The PDK used here is ASAP7 with modified .lib files: the timing, capacitance and power values were changed, while the .lef, .gds and wire RC files are unchanged. All results below are for the modified .lib, and differ from what the original PDK gives.

--- config.mk ---
export PLATFORM = asap7
export DESIGN_NAME = tx_jesd204b_ctrl
export DESIGN_NICKNAME = d
export VERILOG_FILES = /design/src/rtl/tx_jesd204b_pkg.sv /design/src/rtl/tx_jesd204b_ctrl_cfg_rom.sv /design/src/rtl/tx_jesd204b_ctrl.sv
export SDC_FILE = /design/constraint.sdc
export NUM_CORES = 1
export LEC_CHECK = 0
export BUFFER_PORTS_ARGS = -buffer_cell BUFx2_ASAP7_75t_R
export CORE_MARGIN = 2
export CORE_UTILIZATION = 49
export CORNER = TC
export CTS_CLUSTER_SIZE = 30
export DETAILED_ROUTE_END_ITERATION = 6
export PLACE_DENSITY = 0.82
export SLEW_MARGIN = 10
export SYNTH_ARGS = -nofsm -noshare
export SYNTH_HDL_FRONTEND = slang
export SYNTH_SLANG_ARGS = --single-unit
export TC_NLDM_LIB_FILES = /design/modified/asap7sc7p5t_AO_RVT_TT_nldm_211120.lib /design/modified/asap7sc7p5t_INVBUF_RVT_TT_nldm_220122.lib /design/modified/asap7sc7p5t_OA_RVT_TT_nldm_211120.lib /design/modified/asap7sc7p5t_SIMPLE_RVT_TT_nldm_211120.lib /design/modified/asap7sc7p5t_SEQ_RVT_TT_nldm_220123.lib
--- constraint.sdc ---
# times in ps, capacitances in fF
create_clock -name clk -period 470 [get_ports clk]
set_input_delay 0 -clock clk [delete_from_list [all_inputs] [get_ports clk]]
set_output_delay 0 -clock clk [all_outputs]
set_load 0.5 [all_outputs]
--- src/rtl/tx_jesd204b_pkg.sv ---
`default_nettype none
// ============================================================================
//  Module   : tx_jesd204b_pkg
//  Brief    : Shared control characters, state encoding and ILAS constants
//             for the JESD204B transmit link-control stage.
//  Revision : 1.0 - initial release
// ============================================================================
package tx_jesd204b_pkg;

  // 8b/10b control characters used in CGS and ILAS
  localparam logic [7:0] K_R = 8'h1C;  // K28.0 /R/ multiframe start
  localparam logic [7:0] K_A = 8'h7C;  // K28.3 /A/ multiframe end
  localparam logic [7:0] K_Q = 8'h9C;  // K28.4 /Q/ config data follows
  localparam logic [7:0] K_K = 8'hBC;  // K28.5 /K/ code-group sync

  // ILAS is four multiframes long and carries fourteen config octets
  localparam int ILAS_MF = 4;
  localparam int CFG_LEN = 14;

  typedef enum logic [1:0] {
    CGS  = 2'd0,
    ILAS = 2'd1,
    DATA = 2'd2
  } state_t;

endpackage
`default_nettype wire

--- src/rtl/tx_jesd204b_ctrl_cfg_rom.sv ---
`default_nettype none
// ============================================================================
//  Module   : tx_ilas_cfg_rom
//  Brief    : Constant ILAS link-configuration table (octets 0..13). The
//             checksum octet is folded in at elaboration time.
//  Revision : 1.0 - initial release
// ============================================================================
module tx_ilas_cfg_rom
  import tx_jesd204b_pkg::*;
#(
  parameter logic [7:0] DID = 8'h00,
  parameter logic [3:0] BID = 4'h0,
  parameter logic [4:0] LID = 5'h00,
  parameter int         K   = 32
) (
  input  logic [3:0] idx,
  output logic [7:0] cfg
);

  // Link parameters without the checksum; single lane, F=1, M=1, N=N'=8,
  // subclass 1, JESD204B, S=1, scrambling off.
  function automatic logic [7:0] base_octet(input int i);
    case (i)
      0:       return DID;
      1:       return {4'h0, BID};
      2:       return {3'b000, LID};
      5:       return 8'(K - 1);
      7:       return 8'h07;
      8:       return 8'h27;
      9:       return 8'h20;
      default: return 8'h00;
    endcase
  endfunction

  // Checksum: modulo-256 sum of every octet that precedes it
  function automatic logic [7:0] calc_fchk(input int n);
    logic [7:0] sum;
    sum = 8'h00;
    for (int i = 0; i < n; i++) begin
      sum = sum + base_octet(i);
    end
    return sum;
  endfunction

  localparam logic [7:0] FCHK = calc_fchk(CFG_LEN - 1);

  // Table lookup; out-of-range indices read as zero
  always_comb begin
    cfg = 8'h00;
    if (int'(idx) == CFG_LEN - 1) begin
      cfg = FCHK;
    end else if (int'(idx) < CFG_LEN - 1) begin
      cfg = base_octet(int'(idx));
    end
  end

endmodule
`default_nettype wire

--- src/rtl/tx_jesd204b_ctrl.sv ---
`default_nettype none
// ============================================================================
//  Module   : tx_jesd204b_ctrl
//  Brief    : JESD204B transmit link control. Sequences CGS -> ILAS -> DATA
//             towards the 8b/10b link layer, keeps the LMFC, and watches
//             SYNC~ for resynchronisation requests and error reports.
//  Revision : 1.0 - initial release
// ============================================================================
module tx_jesd204b_ctrl
  import tx_jesd204b_pkg::*;
#(
  parameter int         K        = 32,
  parameter logic [7:0] DID      = 8'h00,
  parameter logic [3:0] BID      = 4'h0,
  parameter logic [4:0] LID      = 5'h00,
  parameter int         RESYNC_N = 4
) (
  input  logic       clk,
  input  logic       rst,
  input  logic       sync_n,
  input  logic [7:0] s_data,
  input  logic       s_vld,
  output logic       s_ready,
  output logic [7:0] o_data,
  output logic       o_k,
  output logic       o_vld,
  output logic [1:0] o_state,
  output logic       o_lmfc,
  output logic       o_sync_err
);

  localparam int CW = $clog2(K);
  localparam int RW = $clog2(RESYNC_N + 1);

  logic          sync_meta;
  logic          sync_s;
  logic [CW-1:0] lmfc_cnt;
  logic [CW-1:0] cnt_nxt;
  logic          cnt_last;
  logic [RW-1:0] run_cnt;
  logic          resync;
  state_t        state;
  state_t        state_nxt;
  logic [1:0]    mf_idx;
  logic [1:0]    mf_nxt;
  logic [3:0]    cfg_idx;
  logic [7:0]    cfg_octet;
  logic [7:0]    ilas_data;
  logic          ilas_k;

  tx_ilas_cfg_rom #(
    .DID (DID),
    .BID (BID),
    .LID (LID),
    .K   (K)
  ) u_cfg_rom (
    .idx (cfg_idx),
    .cfg (cfg_octet)
  );

  assign o_state = state;

  // Two-flop synchroniser; resets low so the link starts out in sync request
  always_ff @(posedge clk or posedge rst) begin
    if (rst) begin
      sync_meta <= 1'b0;
      sync_s    <= 1'b0;
    end else begin
      sync_meta <= sync_n;
      sync_s    <= sync_meta;
    end
  end

  // Free-running LMFC octet counter, 0..K-1
  always_ff @(posedge clk or posedge rst) begin
    if (rst) begin
      lmfc_cnt <= '0;
    end else begin
      lmfc_cnt <= cnt_nxt;
    end
  end

  // Length of the current sync_s-low run while the link is past CGS
  always_ff @(posedge clk or posedge rst) begin
    if (rst) begin
      run_cnt <= '0;
    end else if (state == CGS || sync_s || resync) begin
      run_cnt <= '0;
    end else begin
      run_cnt <= run_cnt + RW'(1);
    end
  end

  // Next-state, LMFC advance and resync decision
  always_comb begin
    cnt_last  = (lmfc_cnt == CW'(K - 1));
    cnt_nxt   = cnt_last ? '0 : lmfc_cnt + CW'(1);
    // The current low cycle is the RESYNC_N-th one of the run
    resync    = (state != CGS) && !sync_s && (run_cnt == RW'(RESYNC_N - 1));
    state_nxt = state;
    mf_nxt    = mf_idx;
    case (state)
      CGS: begin
        // Leave on the last octet of a multiframe so ILAS starts on LMFC
        if (sync_s && cnt_last) begin
          state_nxt = ILAS;
          mf_nxt    = 2'd0;
        end
      end
      ILAS: begin
        // Resync has priority over the hand-off to DATA
        if (resync) begin
          state_nxt = CGS;
        end else if (cnt_last) begin
          if (mf_idx == 2'(ILAS_MF - 1)) begin
            state_nxt = DATA;
          end else begin
            mf_nxt = mf_idx + 2'd1;
          end
        end
      end
      DATA: begin
        if (resync) begin
          state_nxt = CGS;
        end
      end
      default: state_nxt = CGS;
    endcase
  end

  // ILAS octet for the position being loaded into the output registers
  always_comb begin
    cfg_idx   = 4'(cnt_nxt - CW'(2));
    ilas_data = 8'(cnt_nxt);
    ilas_k    = 1'b0;
    if (cnt_nxt == '0) begin
      ilas_data = K_R;
      ilas_k    = 1'b1;
    end else if (cnt_nxt == CW'(K - 1)) begin
      ilas_data = K_A;
      ilas_k    = 1'b1;
    end else if (mf_nxt == 2'd1 && cnt_nxt == CW'(1)) begin
      ilas_data = K_Q;
      ilas_k    = 1'b1;
    end else if (mf_nxt == 2'd1 && cnt_nxt >= CW'(2) && cnt_nxt <= CW'(CFG_LEN + 1)) begin
      ilas_data = cfg_octet;
    end
  end

  // State register and registered link-layer outputs, aligned with lmfc_cnt
  always_ff @(posedge clk or posedge rst) begin
    if (rst) begin
      state      <= CGS;
      mf_idx     <= 2'd0;
      o_data     <= 8'h00;
      o_k        <= 1'b0;
      o_vld      <= 1'b0;
      s_ready    <= 1'b0;
      o_lmfc     <= 1'b0;
      o_sync_err <= 1'b0;
    end else begin
      state      <= state_nxt;
      mf_idx     <= mf_nxt;
      o_lmfc     <= (cnt_nxt == '0);
      // A short run only counts as an error when it ends inside DATA
      o_sync_err <= (state == DATA) && sync_s && (run_cnt != '0);
      case (state_nxt)
        ILAS: begin
          o_data  <= ilas_data;
          o_k     <= ilas_k;
          o_vld   <= 1'b1;
          s_ready <= 1'b0;
        end
        DATA: begin
          s_ready <= 1'b1;
          o_k     <= 1'b0;
          if (s_vld && s_ready) begin
            o_data <= s_data;
            o_vld  <= 1'b1;
          end else begin
            o_vld  <= 1'b0;
          end
        end
        default: begin
          o_data  <= K_K;
          o_k     <= 1'b1;
          o_vld   <= 1'b1;
          s_ready <= 1'b0;
        end
      endcase
    end
  end

endmodule
`default_nettype wire

--- asap7_excerpts/config.mk ---
# Some lines of asap7/config.mk
# A value set with ?= is a default, which the design's own settings replace.
export DONT_USE_CELLS          = *x1p*_ASAP7* *xp*_ASAP7*
export DONT_USE_CELLS          += SDF* ICG*
export PLACE_DENSITY ?= 0.60
export MIN_ROUTING_LAYER       ?= M2
export MIN_CLK_ROUTING_LAYER   ?= M4
export MAX_ROUTING_LAYER       ?= M7
--- asap7_excerpts/tech.lef ---
# Some lines of asap7/lef/asap7_tech_1x_201209.lef
LAYER M1
  TYPE ROUTING ;
  DIRECTION VERTICAL ;
  PITCH 0.036 ;
  WIDTH 0.018 ;
END M1
LAYER M2
  TYPE ROUTING ;
  DIRECTION HORIZONTAL ;
  WIDTH 0.018 ;
  PITCH 0.045 0.036 ;
END M2
LAYER M3
  TYPE ROUTING ;
  DIRECTION VERTICAL ;
  PITCH 0.036 ;
  WIDTH 0.018 ;
END M3
LAYER M4
  TYPE ROUTING ;
  DIRECTION HORIZONTAL ;
  PITCH 0.048 ;
  WIDTH 0.024 ;
END M4
LAYER M5
  TYPE ROUTING ;
  DIRECTION VERTICAL ;
  PITCH 0.048 ;
  WIDTH 0.024 ;
END M5
LAYER M6
  TYPE ROUTING ;
  DIRECTION HORIZONTAL ;
  PITCH 0.064 ;
  WIDTH 0.032 ;
END M6
LAYER M7
  TYPE ROUTING ;
  DIRECTION VERTICAL ;
  PITCH 0.064 ;
  WIDTH 0.032 ;
  TYPE ROUTING ;
  DIRECTION VERTICAL ;
END M7
# Some lines of asap7/lef/asap7sc7p5t_28_R_1x_220121a.lef
SITE asap7sc7p5t
  CLASS CORE ;
  SIZE 0.054 BY 0.270 ;
END asap7sc7p5t
--- asap7_excerpts/setRC.tcl ---
# Some lines of asap7/setRC.tcl
# Resistance in kohm and capacitance in fF, per um of wire. Final timing uses extracted values instead.
set_layer_rc -layer M2 -resistance 4.62311E-02 -capacitance 1.84542E-01
set_layer_rc -layer M3 -resistance 3.63251E-02 -capacitance 1.53955E-01
set_layer_rc -layer M4 -resistance 2.03083E-02 -capacitance 1.89434E-01
set_layer_rc -layer M5 -resistance 1.93005E-02 -capacitance 1.71593E-01
set_layer_rc -layer M6 -resistance 1.18619E-02 -capacitance 1.76146E-01
set_layer_rc -layer M7 -resistance 1.25311E-02 -capacitance 1.47030E-01
set_wire_rc -signal -resistance 3.23151E-02 -capacitance 1.73323E-01
set_wire_rc -clock -resistance 5.13971E-02 -capacitance 1.44549E-01
--- asap7_excerpts/modified/cells.lib ---
/* Modified .lib (not the original ASAP7 values) */
/* An excerpt, not the whole library; the values are the modified ones that the flow read. It holds,
   for a selection of cell families, the type with the most total area after synthesis of run 1. It
   also covers part of the worst setup path after layout of run 1. Some of that path's arcs have
   their delay table, with only the index points near the path's slews and loads. Of an arc's
   conditions, only those that set its delay on the path are kept. The other tables are samples, cut
   to their first index points. Units and nominal conditions, the same in each file, are given once.
   Other cells, attributes and tables are omitted. */
/* /design/modified/asap7sc7p5t_AO_RVT_TT_nldm_211120.lib (modified) */
library (asap7sc7p5t_AO_RVT_TT_nldm_211120) {
  delay_model : table_lookup;
  capacitive_load_unit (1,ff);
  leakage_power_unit : "1pW";
  time_unit : "1ps";
  voltage_unit : "1V";
  nom_voltage : 0.7;
  lu_table_template (delay_template_7x7_x1) {
    variable_1 : input_net_transition;
    variable_2 : total_output_net_capacitance;
  }
  cell (AO21x2_ASAP7_75t_R) {
    area : 0.10206;
    pin (Y) {
      direction : output;
      function : "(A1 * A2) + (B)";
      max_capacitance : 92.16;
      timing () {
        related_pin : "A2";
        timing_sense : positive_unate;
        timing_type : combinational;
        cell_fall (delay_template_7x7_x1) {
          index_1 ("20, 40");
          index_2 ("2.88, 5.76");
          values ( \
            "30.5178, 36.0642", \
            "36.2761, 41.803" \
          );
        }
      }
    }
    pin (A1) {
      direction : input;
      capacitance : 0.700987;
      rise_capacitance : 0.700987;
      fall_capacitance : 0.691445;
    }
    pin (A2) {
      direction : input;
      capacitance : 0.720468;
      rise_capacitance : 0.720468;
      fall_capacitance : 0.719961;
    }
    pin (B) {
      direction : input;
      capacitance : 0.721282;
      rise_capacitance : 0.71216;
      fall_capacitance : 0.721282;
    }
  }
  cell (AOI21x1_ASAP7_75t_R) {
    area : 0.11664;
    leakage_power () {
      value : 100.298;
    }
    pin (Y) {
      direction : output;
      function : "(!A1 * !B) + (!A2 * !B)";
      max_capacitance : 23.04;
    }
    pin (A1) {
      direction : input;
      capacitance : 1.40178;
      rise_capacitance : 1.38453;
      fall_capacitance : 1.40178;
    }
    pin (A2) {
      direction : input;
      capacitance : 1.21374;
      rise_capacitance : 1.21374;
      fall_capacitance : 1.21271;
    }
    pin (B) {
      direction : input;
      capacitance : 1.42931;
      rise_capacitance : 1.42931;
      fall_capacitance : 1.42682;
    }
  }
}
/* /design/modified/asap7sc7p5t_INVBUF_RVT_TT_nldm_220122.lib (modified) */
library (asap7sc7p5t_INVBUF_RVT_TT_nldm_211120) {
  lu_table_template (delay_template_7x7_x1) {
    variable_1 : input_net_transition;
    variable_2 : total_output_net_capacitance;
  }
  power_lut_template (power_template_7x7_x1) {
    variable_1 : input_transition_time;
    variable_2 : total_output_net_capacitance;
  }
  cell (BUFx3_ASAP7_75t_R) {
    area : 0.08748;
    pin (Y) {
      direction : output;
      function : "A";
      max_capacitance : 92.16;
      timing () {
        related_pin : "A";
        timing_sense : positive_unate;
        timing_type : combinational;
        cell_fall (delay_template_7x7_x1) {
          index_1 ("20, 40, 80");
          index_2 ("1.44, 2.88, 5.76, 11.52");
          values ( \
            "29.7304, 32.7191, 37.7633, 46.5427", \
            "38.1086, 41.2528, 46.4642, 55.5057", \
            "49.6827, 53.0653, 58.5807, 67.9315" \
          );
        }
      }
    }
    pin (A) {
      direction : input;
      capacitance : 0.585519;
      rise_capacitance : 0.585519;
      fall_capacitance : 0.585496;
    }
  }
  cell (BUFx6f_ASAP7_75t_R) {
    area : 0.1458;
    leakage_power () {
      value : 171.894;
    }
    pin (Y) {
      direction : output;
      function : "A";
      max_capacitance : 184.32;
    }
    pin (A) {
      direction : input;
      capacitance : 1.11867;
      rise_capacitance : 1.11757;
      fall_capacitance : 1.11867;
    }
  }
  cell (INVx1_ASAP7_75t_R) {
    area : 0.04374;
    leakage_power () {
      value : 27.6258;
    }
    pin (Y) {
      direction : output;
      function : "!A";
      max_capacitance : 46.08;
      timing () {
        related_pin : "A";
        timing_sense : negative_unate;
        timing_type : combinational;
        cell_rise (delay_template_7x7_x1) {
          index_1 ("5, 10");
          index_2 ("0.72, 1.44");
          values ( \
            "8.63394, 12.3016", \
            "10.8742, 14.5199" \
          );
        }
      }
      internal_power () {
        related_pin : "A";
        rise_power (power_template_7x7_x1) {
          index_1 ("5, 10");
          index_2 ("0.72, 1.44, 2.88");
          values ( \
            "0.128871, 0.132242, 0.13452", \
            "0.123211, 0.126392, 0.127366" \
          );
        }
      }
    }
    pin (A) {
      direction : input;
      capacitance : 0.595131;
      rise_capacitance : 0.595131;
      fall_capacitance : 0.594861;
    }
  }
}
/* /design/modified/asap7sc7p5t_OA_RVT_TT_nldm_211120.lib (modified) */
library (asap7sc7p5t_OA_RVT_TT_nldm_211120) {
  lu_table_template (delay_template_7x7_x1) {
    variable_1 : input_net_transition;
    variable_2 : total_output_net_capacitance;
  }
  power_lut_template (power_template_7x7_x1) {
    variable_1 : input_transition_time;
    variable_2 : total_output_net_capacitance;
  }
  cell (OA211x2_ASAP7_75t_R) {
    area : 0.11664;
    pin (Y) {
      direction : output;
      function : "(A1 * B * C) + (A2 * B * C)";
      max_capacitance : 92.16;
      timing () {
        related_pin : "B";
        timing_sense : positive_unate;
        timing_type : combinational;
        when : "(A1 * A2 * C)";
        cell_fall (delay_template_7x7_x1) {
          index_1 ("10, 20, 40");
          index_2 ("1.44, 2.88");
          values ( \
            "55.6215, 61.7259", \
            "60.6051, 66.6801", \
            "72.069, 78.0637" \
          );
        }
      }
    }
    pin (A1) {
      direction : input;
      capacitance : 0.658924;
      rise_capacitance : 0.652216;
      fall_capacitance : 0.658924;
    }
    pin (A2) {
      direction : input;
      capacitance : 0.697826;
      rise_capacitance : 0.697479;
      fall_capacitance : 0.697826;
    }
    pin (B) {
      direction : input;
      capacitance : 0.531646;
      rise_capacitance : 0.531646;
      fall_capacitance : 0.523191;
    }
    pin (C) {
      direction : input;
      capacitance : 0.546013;
      rise_capacitance : 0.546013;
      fall_capacitance : 0.534406;
    }
  }
  cell (OA21x2_ASAP7_75t_R) {
    area : 0.10206;
    leakage_power () {
      value : 71.1288;
    }
    pin (Y) {
      direction : output;
      function : "(A1 * B) + (A2 * B)";
      max_capacitance : 92.16;
      internal_power () {
        related_pin : "B";
        when : "(!A1 * A2)";
        rise_power (power_template_7x7_x1) {
          index_1 ("5, 10, 20");
          index_2 ("1.44, 2.88, 5.76");
          values ( \
            "0.139022, 0.14574, 0.152556", \
            "0.136058, 0.142574, 0.149564", \
            "0.132709, 0.135725, 0.143317" \
          );
        }
      }
    }
    pin (A1) {
      direction : input;
      capacitance : 0.748823;
      rise_capacitance : 0.738646;
      fall_capacitance : 0.748823;
    }
    pin (A2) {
      direction : input;
      capacitance : 0.789603;
      rise_capacitance : 0.788297;
      fall_capacitance : 0.789603;
    }
    pin (B) {
      direction : input;
      capacitance : 0.773083;
      rise_capacitance : 0.773083;
      fall_capacitance : 0.7629;
    }
  }
}
/* /design/modified/asap7sc7p5t_SIMPLE_RVT_TT_nldm_211120.lib (modified) */
library (asap7sc7p5t_SIMPLE_RVT_TT_nldm_211120) {
  lu_table_template (delay_template_7x7_x1) {
    variable_1 : input_net_transition;
    variable_2 : total_output_net_capacitance;
  }
  cell (AND2x2_ASAP7_75t_R) {
    area : 0.08748;
    leakage_power () {
      value : 88.3737;
    }
    pin (Y) {
      direction : output;
      function : "(A * B)";
      max_capacitance : 92.16;
      timing () {
        related_pin : "A";
        timing_sense : positive_unate;
        timing_type : combinational;
        cell_rise (delay_template_7x7_x1) {
          index_1 ("5, 10, 20");
          index_2 ("1.44, 2.88");
          values ( \
            "18.2481, 21.613", \
            "19.3856, 22.7404", \
            "21.5535, 24.9025" \
          );
        }
      }
    }
    pin (A) {
      direction : input;
      capacitance : 0.657323;
      rise_capacitance : 0.657323;
      fall_capacitance : 0.63934;
    }
    pin (B) {
      direction : input;
      capacitance : 0.715798;
      rise_capacitance : 0.715394;
      fall_capacitance : 0.715798;
    }
  }
  cell (NAND2x1_ASAP7_75t_R) {
    area : 0.08748;
    leakage_power () {
      value : 40.1436;
    }
    pin (Y) {
      direction : output;
      function : "(!A) + (!B)";
      max_capacitance : 46.08;
      timing () {
        related_pin : "A";
        timing_sense : negative_unate;
        timing_type : combinational;
        cell_rise (delay_template_7x7_x1) {
          index_1 ("5, 10");
          index_2 ("0.72, 1.44");
          values ( \
            "9.6507, 12.4074", \
            "11.246, 14.0932" \
          );
        }
      }
    }
    pin (A) {
      direction : input;
      capacitance : 1.35655;
      rise_capacitance : 1.35655;
      fall_capacitance : 1.30694;
    }
    pin (B) {
      direction : input;
      capacitance : 1.35675;
      rise_capacitance : 1.35471;
      fall_capacitance : 1.35675;
    }
  }
  cell (NOR2x1_ASAP7_75t_R) {
    area : 0.08748;
    leakage_power () {
      value : 35.287;
    }
    pin (Y) {
      direction : output;
      function : "(!A * !B)";
      max_capacitance : 46.08;
      timing () {
        related_pin : "A";
        timing_sense : negative_unate;
        timing_type : combinational;
        cell_rise (delay_template_7x7_x1) {
          index_1 ("5, 10, 20");
          index_2 ("0.72, 1.44");
          values ( \
            "13.5794, 17.6844", \
            "15.7793, 19.9168", \
            "19.2723, 23.8761" \
          );
        }
      }
    }
    pin (A) {
      direction : input;
      capacitance : 1.05143;
      rise_capacitance : 1.01193;
      fall_capacitance : 1.05143;
    }
    pin (B) {
      direction : input;
      capacitance : 1.06804;
      rise_capacitance : 1.06804;
      fall_capacitance : 1.06545;
    }
  }
  cell (OR2x2_ASAP7_75t_R) {
    area : 0.08748;
    pin (Y) {
      direction : output;
      function : "(A) + (B)";
      max_capacitance : 92.16;
      timing () {
        related_pin : "A";
        timing_sense : positive_unate;
        timing_type : combinational;
        cell_fall (delay_template_7x7_x1) {
          index_1 ("20, 40, 80");
          index_2 ("1.44, 2.88");
          values ( \
            "25.9059, 29.1602", \
            "30.3211, 33.6028", \
            "36.7912, 40.267" \
          );
        }
      }
    }
    pin (A) {
      direction : input;
      capacitance : 0.633396;
      rise_capacitance : 0.619322;
      fall_capacitance : 0.633396;
    }
    pin (B) {
      direction : input;
      capacitance : 0.650955;
      rise_capacitance : 0.650955;
      fall_capacitance : 0.649449;
    }
  }
  cell (OR3x1_ASAP7_75t_R) {
    area : 0.08748;
    leakage_power () {
      value : 55.3204;
    }
    pin (Y) {
      direction : output;
      function : "(A) + (B) + (C)";
      max_capacitance : 46.08;
    }
    pin (A) {
      direction : input;
      capacitance : 0.739386;
      rise_capacitance : 0.739386;
      fall_capacitance : 0.736765;
    }
    pin (B) {
      direction : input;
      capacitance : 0.691328;
      rise_capacitance : 0.677179;
      fall_capacitance : 0.691328;
    }
    pin (C) {
      direction : input;
      capacitance : 0.691685;
      rise_capacitance : 0.676216;
      fall_capacitance : 0.691685;
    }
  }
  cell (TIEHIx1_ASAP7_75t_R) {
    area : 0.04374;
    leakage_power () {
      value : 0.727771;
    }
    pin (H) {
      direction : output;
      function : "1";
    }
  }
  cell (XOR2x2_ASAP7_75t_R) {
    area : 0.16038;
    leakage_power () {
      value : 114.862;
    }
    pin (Y) {
      direction : output;
      function : "(A * !B) + (!A * B)";
      max_capacitance : 92.16;
      timing () {
        related_pin : "A";
        timing_sense : positive_unate;
        timing_type : combinational;
        when : "!B";
        cell_rise (delay_template_7x7_x1) {
          index_1 ("5, 10, 20");
          index_2 ("1.44, 2.88");
          values ( \
            "29.7885, 34.8405", \
            "31.3485, 36.397", \
            "34.241, 39.266" \
          );
        }
      }
    }
    pin (A) {
      direction : input;
      capacitance : 1.02213;
      rise_capacitance : 0.931453;
      fall_capacitance : 1.02213;
    }
    pin (B) {
      direction : input;
      capacitance : 1.07895;
      rise_capacitance : 1.07895;
      fall_capacitance : 1.07041;
    }
  }
}
/* /design/modified/asap7sc7p5t_SEQ_RVT_TT_nldm_220123.lib (modified) */
library (asap7sc7p5t_SEQ_RVT_TT_nldm_220123) {
  lu_table_template (delay_template_7x7) {
    variable_1 : input_net_transition;
    variable_2 : total_output_net_capacitance;
  }
  power_lut_template (passive_power_template_7x1) {
    variable_1 : input_transition_time;
  }
  cell (DFFASRHQNx1_ASAP7_75t_R) {
    area : 0.37908;
    leakage_power () {
      value : 129.85;
    }
    pin (QN) {
      direction : output;
      function : "IQN";
      max_capacitance : 46.08;
      timing () {
        related_pin : "CLK";
        timing_sense : non_unate;
        timing_type : rising_edge;
        cell_fall (delay_template_7x7) {
          index_1 ("40, 80");
          index_2 ("2.88, 5.76, 11.52");
          values ( \
            "131.776, 154.482, 191.048", \
            "145.669, 168.381, 204.953" \
          );
        }
      }
    }
    pin (CLK) {
      direction : input;
      capacitance : 0.564737;
      rise_capacitance : 0.564737;
      fall_capacitance : 0.562537;
      internal_power () {
        when : "(!D * !RESETN * !SETN * !QN)";
        rise_power (passive_power_template_7x1) {
          index_1 ("5, 10");
          values ( \
            "0.256333, 0.253544" \
          );
        }
      }
    }
    pin (D) {
      direction : input;
      capacitance : 0.685248;
      rise_capacitance : 0.685248;
      fall_capacitance : 0.681681;
    }
    pin (RESETN) {
      direction : input;
      capacitance : 0.902544;
      rise_capacitance : 0.902544;
      fall_capacitance : 0.899535;
    }
    pin (SETN) {
      direction : input;
      capacitance : 1.31693;
      rise_capacitance : 1.31423;
      fall_capacitance : 1.31693;
    }
    ff (IQN,IQNN) {
      clear : "!SETN";
      clocked_on : "CLK";
      next_state : "!D";
      preset : "!RESETN";
    }
  }
}
(results with the modified .lib)
# Use of the excerpt's cells after synthesis of run 1
synth_cell_usage:
  columns: ["lib_cell", "n", "total_area_um2"]
  rows:
  - ["DFFASRHQNx1", 26, 9.856]
  - ["INVx1", 24, 1.050]
  - ["OA21x2", 7, 0.714]
  - ["AND2x2", 7, 0.612]
  - ["NAND2x1", 7, 0.612]
  - ["BUFx6f", 4, 0.583]
  - ["OA211x2", 5, 0.583]
  - ["OR3x1", 6, 0.525]
  - ["AOI21x1", 4, 0.467]
  - ["NOR2x1", 4, 0.350]
  - ["XOR2x2", 2, 0.321]
  - ["BUFx3", 3, 0.262]
  - ["OR2x2", 2, 0.175]
  - ["AO21x2", 1, 0.102]
  - ["TIEHIx1", 1, 0.044]
  - ["types not in the excerpt (20)", 48, 5.570]
  - ["all cells", 151, 21.826]

# Cell delays on the worst setup path of the routed design of run 1
# Loads are pin plus wire capacitance. Wire resistance can move a delay away from a plain table lookup.
layout_launch:
  path_type: "register to register"
  launch_clk_at_ps: 73.6
layout_arcs:
  columns: ["lib_cell", "pins", "edges", "wire_delay_in_ps", "input_transition_ps", "fanout", "output_load_fF", "cell_delay_ps"]
  rows:
  - ["DFFASRHQNx1", "CLK to QN", "rise to fall", 0.0, 70.7, 4, 3.96, 150.7]
  - ["OR2x2", "A to Y", "fall to fall", 0.5, 79.1, 3, 2.78, 39.8]
  - ["OA211x2", "A1 to Y", "fall to fall", 0.2, 16.6, 2, 1.50, 52.2]
  - ["BUFx3", "A to Y", "fall to fall", 0.1, 24.4, 7, 5.72, 39.1]
  - ["AO21x2", "A2 to Y", "fall to fall", 0.9, 24.9, 5, 5.04, 35.8]
  - ["OA211x2", "B to Y", "fall to fall", 0.5, 24.1, 1, 1.78, 64.3]
  - ["OAI22x1", "B1 to Y", "fall to rise", 0.3, 25.2, 1, 0.73, 25.9]
layout_capture:
  t_arrival_ps: 484.0
  required_ps: 513.5
  setup_slack_ps: 29.5

(results with the modified .lib)
==> results of run 1 <==
through the flow:
step | power (mW) | setup WS, ps | hold slack, ps
after floorplan | 0.0607 | 53.6 | -17.5
after global placement | 0.0650 | 38.1 | 5.43
after detailed placement | 0.0650 | 29.9 | 5.31
after CTS | 0.100 | 13.5 | 3.65
after global routing | 0.103 | 20.0 | 5.33
final | 0.0999 | 29.5 | 5.08
critical path: stages (launching register included):
cell         delay [ps]
DFFASRHQNx1         151
OR2x2                40
OA211x2              52
BUFx3                39
AO21x2               36
OA211x2              64
OAI22x1              26
cell type report:
class	instances	area, µm²	area share [%]
Inverter	26	1.17	4.09
Tie cell	26	1.14	3.99
Multi-Input combinational cell	86	9.36	32.8
Timing Repair Buffer	70	5.29	18.6
Clock inverter	1	0.0875	0.307
Clock buffer	3	0.219	0.767
Tap cell	48	1.40	4.91
Sequential cell	26	9.86	34.6
where the power goes:
| group | internal [mW] | switching, mW | total, mW |
|---|---|---|---|
| Clock | 0.00851 | 0.0234 | 0.0319 |
| Combinational | 0.0107 | 0.0107 | 0.0214 |
| Sequential | 0.0452 | 0.00145 | 0.0467 |
| Total | 0.0644 | 0.0355 | 0.0999 |
routing by layer:
layer | vias to the layer above | wire, µm | part of all wire, % | track usage (%)
M1 | 657 | - | - | -
M2 | 893 | 167 | 37 | 10.2
M3 | 88 | 235 | 52 | 10.8
M4 | 16 | 30 | 6.7 | 1.07
M5 | 0 | 18 | 4.0 | 1.70
M6 | 0 | 0 | 0 | 0
M7 | - | 0 | 0 | 0
kinds of logic (layout without fill, tap and decap cells):
family / count (synthesis) / after routing / synth area share (%)
AOI/OAI and AO/OA: 36 / 36 / 19.4
buffers and inverters: 38 / 100 / 11.8
DFF: 26 / 26 / 45.2
and+or+nand+nor: 47 / 47 / 21.2
other: 1 / 26 / 0.200
xor gates and xnor gates: 3 / 3 / 2.20
state kept, by name (all words and copies together), names as in the netlist:
register and count:
o_state 1, o_lmfc 1, s_ready 1, o_vld 1, sync_meta 1, o_data 8
run_cnt 3, sync_s 1, o_sync_err 1, mf_idx 2, lmfc_cnt 5, o_k 1
cells in the mapped netlist, types with 5 or more instances:
library cell  instances  share of area (%)
AND2x2                7                2.8
AND3x1                5                2.0
AO21x1                5                2.0
DFFASRHQNx1          26                 45
INVx1                24                4.8
NAND2x1               7                2.8
OA211x2               5                2.7
OA21x2                7                3.3
OR3x1                 6                2.4
placed cells by master, fill, tap and decap left out, types with 2 or more instances in the layout:
cell type    netlist  layout
OA21x2             7       7
AO21x1             5       5
AOI21x1            4       4
XOR2x2             2       2
NOR3x1             2       2
NOR2x1             4       4
AND2x2             7       7
OA211x2            5       5
OAI21x1            4       4
INVx2              2       2
OR4x1              3       3
AND5x1             3       3
BUFx2              4      60
OR5x1              2       2
OA22x2             3       3
OAI22x1            2       2
BUFx3              3      13
OR2x2              2       2
INVx1             24      24
OR3x1              6       6
TIEHIx1            1      26
AND4x1             4       4
AND3x1             5       5
AO32x1             2       2
NAND2x1            7       7
DFFASRHQNx1       26      26
path summary, 6_finish.rpt:
| check | depth (start not counted) | startpoint | endpoint | slack (ps) |
|---|---|---|---|---|
| worst min-delay path | 6 | rst | o_data[4] | 5 |
| worst min register to register | 1 | sync_meta | sync_s | 78 |
| max in group asynchronous | 6 | rst | o_data[6] | 420 |
| min in group clk | 6 | s_data[3] | o_data[3] | 9 |
| worst max-delay path | 6 | run_cnt[0] | o_data[5] | 30 |
| worst max register to register | 6 | run_cnt[0] | o_data[5] | 30 |
what timing repair did:
item,CTS,global route
hold endpoints to repair,36,0
setup buffers,0,1
hold buffers,31,0
endpoints found under the setup margin,0,1
==> reports/summary.log, run 1 <==
[status] outcome finished clean
[clock_tree] buffers from clock root to sink, at most 2
[min_path] type of the tightest min-delay check input pin to asynchronous set/reset pin
[power_and_ir_drop] largest voltage drop on the vdd net 0.00128 V
[cells_and_area] Final Net Count 251
[cells_and_area] Area growth syn-to-layout 30.7%
[synth] count of distinct cell types in the synthesized netlist 35
[clock_tree] cts bufs inserted 3
[power_and_ir_drop] Leak Pwr 10.6 nW
[clock_tree] number of clock sinks 26
[critical_path] arrival time at the worst endpoint 484 ps
[clock_tree] buffer cell driving the clock tree root BUFx2
[timing] final hold viol count 0
[synth] post-synthesis average cell area 0.145 µm²
[floorplanning] die outline width 10.7 µm
[synth] Synthesis Warnings 1
[floorplanning] overall die area 114 µm²
[cells_and_area] Final Instance Count excl. Fillers 286
[route] WL final 450 µm
[cells_and_area] finished layout cell area 28.5 µm²
[floorplanning] IO Pins 27
[timing] setup-violating endpoint count in the final report 0
[place] post-placement cell area 25.9 µm²
[clock_tree] post-cts repair resize count 0
[synth] synthesized netlist cell count 151
[floorplanning] area inside the core boundary 42.7 µm²
[power_and_ir_drop] Pwr Density 3500 nW/µm²
[synth] cell area after technology mapping 21.8 µm²
[timing] FMAX 2270 MHz
[cells_and_area] share of final-layout standard cells stronger than drive strength 1 44.5%
[cells_and_area] Fill cells 222
[synth] portion of the post-synthesis area used by sequential elements 45.2%
[clock_tree] clock network latency to the later pin of the worst-skew pair 74 ps
[synth] post-synthesis register bit count 26
[grt] via count of the first global-routing pass 1598
[timing] remaining max-slew budget at the tightest pin 61.5%
[place] number of input and output port buffers inserted 26
[route] number of search-and-repair iterations in the first detailed-routing pass 3
[place] number of cells in the design after placement 250
[run] max-cap check violation count 0
[grt] global-route usage over all layers 4.92%
[route] average wire per cell in the routed design 1.57 µm
[floorplanning] row cnt 24
[clock_tree] clock-pin slew of the registers on the worst-case setup and hold paths 71 ps
[route] Initial DRC Count 53
[critical_path] Max FO, Critical Path 7
[clock_tree] number of levels in the clock H-tree 1
[critical_path] CP required 513 ps
[timing] final critical path time including I/O delays and setup 440 ps
[route] via total after detailed routing 1654
[critical_path] category of the worst setup path launch point flop
[route] post-DR vias/cell 5.78
[route] DRC viols 0
[synth] most used flip-flop cell after synthesis DFFASRHQNx1
[critical_path] critical path type flop to flop
[timing] total negative setup slack 0 ps
[synth] proportion of register bits with asynchronous set or reset after synthesis 100%
[floorplanning] initial core utilization 51.1%
[place] global placer's final weighted congestion 0.534
[timing] post-route clock period utilization 93.7%
[clock_tree] CTS tree built
[timing] slew at the pin closest to its max-slew limit 123 ps
[timing] Worst Skew 7.68 ps
[grt] largest net degree at the start of global routing 27
[grt] first-pass GRT wire length 731 µm
[cells_and_area] Ant. Diodes 0
[route] number of nets with antenna violations after detailed routing 0
[place] placed wire-length estimate after detailed placement 329 µm
[critical_path] Setup crit end kind flop
[floorplanning] die height 10.7 µm
[timing] unrepaired setup endpoints after global routing no
[timing] Max Slew Vio Count 0
[grt] total grt overflow 0
[cells_and_area] Final Core Density 66.8%
No activity file was read; power rests on OpenSTA's default activity.
==> run 2, diff against run 1 <==
SYNTH_HIERARCHICAL = 1   (was default)
SYNTH_MINIMUM_KEEP_SIZE = 0   (was default)
(results with the modified .lib)
==> reports/summary.log, run 2 <==
[route] Initial DRC Count 40
[clock_tree] number of levels in the clock H-tree 1
[timing] unrepaired setup endpoints after global routing yes
[route] WL final 445 µm
[synth] post-synthesis register bit count 26
[route] average wire per cell in the routed design 1.46 µm
[route] routed length on M3 222 µm
[power_and_ir_drop] Leak Pwr 12.5 nW
[run] max-cap check violation count 0
[power_and_ir_drop] Pwr Density 3180 nW/µm²
[synth] portion of the post-synthesis area used by sequential elements 43.6%
[status] failing checks negative setup slack
[clock_tree] buffer cell driving the clock tree root BUFx2
[place] global placer's final weighted congestion 0.535
[synth] proportion of register bits with asynchronous set or reset after synthesis 100%
[power_and_ir_drop] largest voltage drop on the vdd net 0.00116 V
[route] number of search-and-repair iterations in the first detailed-routing pass 2
[clock_tree] number of clock sinks 26
[power_and_ir_drop] Clk network pwr share 29.1%
[grt] total grt overflow 0
[cells_and_area] leading cell type in the layout, fill and taps excluded BUFx2
[timing] setup-violating endpoint count in the final report 3
[synth] post-synthesis compound-gate area fraction 21.6%
[cells_and_area] Area growth syn-to-layout 34.0%
[critical_path] cell breakdown of the critical path BUFx3 -> NOR3x2 -> XNOR2x2 -> OAI21x1 -> NAND2x1 -> INVx3 -> OR4x2 -> NAND2x1 -> AND3x1 -> OA21x2 -> OA22x2
[place] placed wire-length estimate after detailed placement 325 µm
[synth] leading cell types by total area after synthesis DFFASRHQNx1, INVx1, OA21x2, AND3x1, AO21x1
[cells_and_area] Final Net Count 270
[synth] synthesized netlist cell count 167
[route] number of nets with antenna violations after detailed routing 0
[cells_and_area] Fill cells 209
[critical_path] Max FO, Critical Path 5
[critical_path] origin of the critical flop-to-flop path lmfc_cnt[0]
[min_path] type of the tightest min-delay check input pin to flop
[cells_and_area] highest-count cells in the layout ignoring fill and taps BUFx2, INVx1, DFFASRHQNx1, TIEHIx1, BUFx3
[critical_path] length in cells of the worst reg-to-reg path 11
[grt] global-route usage over all layers 4.67%
[timing] post-route worst hold slack 2.51 ps
[synth] area fraction in and, or, nand and nor cells after synthesis 21.1%
[clock_tree] clock-pin slew of the registers on the worst-case setup and hold paths 64 ps
[cells_and_area] largest registers o_data (8), lmfc_cnt (5), run_cnt (3)
[clock_tree] CTS tree built
[floorplanning] initial core utilization 52.0%
[cells_and_area] share of final-layout standard cells stronger than drive strength 1 47.3%
[floorplanning] IO Pins 27
[timing] FMAX 2080 MHz
[critical_path] critical path type flop to flop
[synth] fraction of the mapped netlist area in adder cells 0%
[place] post-placement cell area 28.1 µm²
[grt] largest net degree at the start of global routing 27
[timing] slew at the pin closest to its max-slew limit 133 ps
[synth] Synthesis Warnings 33
[synth] most common cell in the netlist INVx1
[timing] remaining max-slew budget at the tightest pin 58.6%
[cells_and_area] largest register by flop count o_data
[critical_path] CP required 522 ps
[synth] main combinational cell family by area after synthesis compound AO/OA/AOI/OAI gates
[synth] xor-xnor portion of the synthesized cell area 3.55%
[clock_tree] clock network latency to the later pin of the worst-skew pair 71 ps
[grt] via count of the first global-routing pass 1562
[timing] post-route clock period utilization 102%
[synth] area share of the leading cell type in the synthesized netlist 43.6%
[clock_tree] cts bufs inserted 3
[critical_path] Setup crit end kind flop
[power_and_ir_drop] switching share of total power 34.1%
[cells_and_area] area occupied by registers 9.86 µm²
[critical_path] category of the worst setup path launch point flop
[synth] cell area after technology mapping 22.6 µm²
[timing] Worst Skew 8.31 ps
[status] outcome finished with violations
[route] via total after detailed routing 1738
[critical_path] Critical Path Start lmfc_cnt[0]
[cells_and_area] number of flip-flops in the largest register 8
[critical_path] destination of the critical timing path o_data[2]
[floorplanning] overall die area 116 µm²
[critical_path] arrival time at the worst endpoint 533 ps
[timing] final hold viol count 0
[timing] total negative setup slack -27.5 ps
[route] sum of routed wire segments on M2 168 µm
[synth] post-synthesis average cell area 0.135 µm²
[min_path] WHS Path Cells 4
[timing] final critical path time including I/O delays and setup 481 ps
[critical_path] end of the worst register-to-register path o_data[2]
[timing] crit path setup slack, layout -10.8 ps
[floorplanning] area inside the core boundary 43.4 µm²
[timing] Max Slew Vio Count 0
[clock_tree] buffers from clock root to sink, at most 2
[place] number of input and output port buffers inserted 26
[floorplanning] row cnt 24
[critical_path] Crit-path slowest cell DFFASRHQNx1
[cells_and_area] Ant. Diodes 0
[critical_path] largest incremental delay on the critical path 122 ps
[critical_path] Critical Path Most Common Cell NAND2x1
[place] post-placement worst setup slack -6.57 ps
[power_and_ir_drop] relative contribution of sequential cells to total power 48.2%
[route] post-DR vias/cell 5.72
[synth] most area-hungry cell type in the Yosys netlist DFFASRHQNx1
[synth] count of distinct cell types in the synthesized netlist 35
[synth] top cell types by occurrence after synthesis INVx1, DFFASRHQNx1
[grt] first-pass GRT wire length 709 µm
[power_and_ir_drop] Internal Power 0.0634 mW
[power_and_ir_drop] power dissipated by switching net loads 0.0328 mW
[route] DRC viols 0
[floorplanning] die height 10.8 µm
[cells_and_area] area used by multi-input combinational logic 10.6 µm²
[synth] most used flip-flop cell after synthesis DFFASRHQNx1
[power_and_ir_drop] combinational share of power 22.7%
[critical_path] Worst R2R Setup Slack -11 ps
[cells_and_area] finished layout cell area 30.3 µm²
[floorplanning] die outline width 10.8 µm
[route] M4 routed WL 39 µm
-- run 2: through the flow --
step	std cells	util (%)	total power, mW
2_1_floorplan	192	-	0.0611
3_3_place_gp	275	64.7	0.0660
3_5_place_dp	275	64.7	0.0661
4_1_cts	303	69.4	0.0963
5_1_grt	304	69.8	0.0996
6_report	304	69.8	0.0962
-- run 2: layout make-up --
type / instances / share of cell area [%]
well taps: 48 / 4.62
repair buffers: 70 / 18.2
inverters: 30 / 4.82
multi-input cells: 100 / 35.2
flip-flops and latches: 26 / 32.6
clock buffers: 3 / 0.723
tie cells: 27 / 3.90
-- run 2: layer usage --
metal / track usage, % / vias up / share of wire (%)
M5: 1.38 / 0 / 3.1
M7: 0 / - / 0
M3: 9.71 / 91 / 50
M4: 0.885 / 13 / 8.8
M6: 0 / 0 / 0
M1: - / 699 / -
M2: 10.5 / 935 / 38
-- run 2: cells by family after synthesis --
kind of cell	Yosys count
xor+xnor	5
flops	26
buf+inv	39
simple gates	51
compound gates	44
other cells	2
-- run 2: worst min path at each step --
stage | startpoint | endpoint | slack [ps]
2_1_floorplan | sync_n | sync_meta | -18
3_3_place_gp | sync_n | sync_meta | 5
3_5_place_dp | sync_n | sync_meta | 5
4_1_cts | sync_n | sync_meta | 0.2
5_1_grt | s_data[0] | o_data[0] | 0.2
6_report | s_data[0] | o_data[0] | 3
-- run 2: worst max-delay path, delay by kind of cell, from the launching register on --
kind	cells	cell delay, ps
buf+inv	2	60
simple gates	5	140
flops	1	122
xor+xnor	1	45
compound gates	3	93
-- run 2: timing repair --
item	CTS	global route
endpoints found under the setup margin	3	6
gates resized for setup	0	2
pin swaps	1	0
setup buffers	2	0
hold buffers	23	1
endpoints found under the hold margin	35	1
-- run 2: power by group through the flow --
stage / Sequential, mW / Combinational (mW) / Clock (mW)
after floorplan: 0.0482 / 0.0128 / 0
after global placement: 0.0479 / 0.0181 / 0
after detailed placement: 0.0480 / 0.0182 / 0
after CTS: 0.0463 / 0.0214 / 0.0286
after global routing: 0.0465 / 0.0230 / 0.0302
final: 0.0464 / 0.0218 / 0.0280
==> run 3, diff against run 2 <==
==> constraint.sdc (replaced) <==
# times in ps, capacitances in fF
create_clock -name clk -period 470 [get_ports clk]
set_input_delay 141 -clock clk [delete_from_list [all_inputs] [get_ports clk]]
set_output_delay 141 -clock clk [all_outputs]
set_load 0.5 [all_outputs]
(results with the modified .lib)
==> reports/summary.log, run 3 (same netlist as run 2, synthesis figures left out) <==
[timing] Worst Skew 8.01 ps
[critical_path] Setup crit end kind flop
[power_and_ir_drop] Internal Power 0.0704 mW
[power_and_ir_drop] Clk network pwr share 37.7%
[floorplanning] die height 10.8 µm
[timing] FMAX 2080 MHz
[route] number of nets with antenna violations after detailed routing 0
[cells_and_area] share of final-layout standard cells stronger than drive strength 1 43.0%
[clock_tree] buffer cell driving the clock tree root BUFx2
[clock_tree] number of clock sinks 26
[critical_path] arrival time at the worst endpoint 537 ps
[clock_tree] CTS tree built
[floorplanning] initial core utilization 52.0%
[run] max-cap check violation count 0
[cells_and_area] Final Net Count 250
[floorplanning] overall die area 116 µm²
[cells_and_area] leading cell type in the layout, fill and taps excluded BUFx2
[power_and_ir_drop] Power, Total 0.104 mW
[power_and_ir_drop] switching share of total power 32.2%
[power_and_ir_drop] relative contribution of sequential cells to total power 44.6%
[power_and_ir_drop] Leak Pwr 12.2 nW
[power_and_ir_drop] power dissipated by switching net loads 0.0334 mW
[route] WL final 412 µm
[grt] global-route usage over all layers 4.26%
[route] via total after detailed routing 1671
[timing] Max Slew Vio Count 0
[route] average wire per cell in the routed design 1.45 µm
[critical_path] critical path type flop to flop
[route] post-DR vias/cell 5.86
[status] outcome finished with violations
[power_and_ir_drop] largest voltage drop on the vdd net 0.00106 V
[grt] largest net degree at the start of global routing 15
[clock_tree] buffers from clock root to sink, at most 2
[cells_and_area] number of flip-flops in the largest register 8
[cells_and_area] Ant. Diodes 0
[cells_and_area] highest-count cells in the layout ignoring fill and taps BUFx2, INVx1, DFFASRHQNx1, TIEHIx1, BUFx3
[timing] slew at the pin closest to its max-slew limit 158 ps
[grt] first-pass GRT wire length 648 µm
[critical_path] Max FO, Critical Path 9
[floorplanning] row cnt 24
[timing] crit path setup slack, layout -11.2 ps
[place] number of input and output port buffers inserted 26
[route] number of search-and-repair iterations in the first detailed-routing pass 3
[route] routed length on M3 194 µm
[route] DRC viols 0
[critical_path] category of the worst setup path launch point flop
[clock_tree] clock network latency to the later pin of the worst-skew pair 74 ps
[timing] unrepaired setup endpoints after global routing yes
[place] global placer's final weighted congestion 0.539
[power_and_ir_drop] Pwr Density 3580 nW/µm²
[timing] final hold viol count 0
[cells_and_area] Final Core Density 66.9%
[clock_tree] number of levels in the clock H-tree 1
[cells_and_area] Area growth syn-to-layout 28.5%
[min_path] type of the tightest min-delay check input pin to flop
[power_and_ir_drop] combinational share of power 17.7%
[grt] via count of the first global-routing pass 1464
[clock_tree] clock-pin slew of the registers on the worst-case setup and hold paths 68 ps
[route] M4 routed WL 28 µm
[route] Initial DRC Count 25
[floorplanning] IO Pins 27
[timing] setup-violating endpoint count in the final report 3
[place] placed wire-length estimate after detailed placement 332 µm
[timing] post-route clock period utilization 102%
[timing] post-route worst hold slack 44.9 ps
[clock_tree] cts bufs inserted 3
[critical_path] CP required 525 ps
[critical_path] Worst R2R Setup Slack -11 ps
[floorplanning] area inside the core boundary 43.4 µm²
[cells_and_area] largest register by flop count o_data
[timing] remaining max-slew budget at the tightest pin 50.8%
[floorplanning] die outline width 10.8 µm
[route] sum of routed wire segments on M2 168 µm
[cells_and_area] largest registers o_data (8), lmfc_cnt (5), run_cnt (3)
[grt] total grt overflow 0
[timing] final critical path time including I/O delays and setup 481 ps
[timing] total negative setup slack -28.0 ps
[status] failing checks negative setup slack
## run 3: cell types whose count changed in the layout (fill, tap and decap cells not counted), sizes merged
cell and change:
BUF -19
## run 3: path summary, 6_finish.rpt
| path | from | end | depth (start not counted) |
|---|---|---|---|
| worst max-delay path | lmfc_cnt[0] | o_data[1] | 8 |
| worst min-delay path | sync_n | sync_meta | 1 |
| worst max register to register | lmfc_cnt[0] | o_data[1] | 8 |
| worst min register to register | sync_meta | sync_s | 1 |
| max in group asynchronous | rst | o_data[3] | 3 |
| min in group asynchronous | rst | run_cnt[2] | 2 |
## run 3: power groups by stage
stage / logic [mW] / registers (mW) / clock network, mW
finish: 0.0183 / 0.0463 / 0.0392
detailed placement: 0.0183 / 0.0479 / 0
floorplan: 0.0128 / 0.0482 / 0
global route: 0.0193 / 0.0465 / 0.0417
global placement: 0.0181 / 0.0479 / 0
CTS: 0.0183 / 0.0463 / 0.0397
## run 3: critical path: stages, from the launching register on
cell	delay, ps
DFFASRHQNx1	124
BUFx3	48
BUFx3	43
OR4x1	54
OR5x2	57
AO21x2	34
INVx5	24
OA21x2	39
OA22x2	36
## run 3: metal layers
| layer | up-vias | track usage [%] | share of wire [%] |
|---|---|---|---|
| M7 | - | 0 | 0 |
| M6 | 0 | 0 | 0 |
| M5 | 0 | 2.07 | 4.9 |
| M4 | 14 | 0.743 | 6.8 |
| M3 | 83 | 8.33 | 47 |
| M2 | 914 | 9.58 | 41 |
| M1 | 660 | - | - |
## run 3: final cells by class
class,count,area (µm²)
Fill cell,239,14.4
Multi-Input combinational cell,100,10.6
Sequential cell,26,9.86
Timing Repair Buffer,50,4.11
Inverter,30,1.47
Tap cell,48,1.40
Tie cell,27,1.18
Clock buffer,4,0.423
## run 3: through the flow
stage               cells  worst slack (ps)  area [µm²]
floorplan             192             -79.1        23.9
global placement      275             0.600        28.1
detailed placement    275             -6.52        28.1
CTS                   282             -11.3        28.8
global route          285             -27.9        29.0
finish                285             -11.2        29.0
## run 3: timing repair
item / in CTS / in global routing
pin swaps: 1 / 0
hold buffers: 0 / 0
endpoints found under the setup margin: 5 / 7
setup buffers: 3 / 3
gates resized for setup: 1 / 1
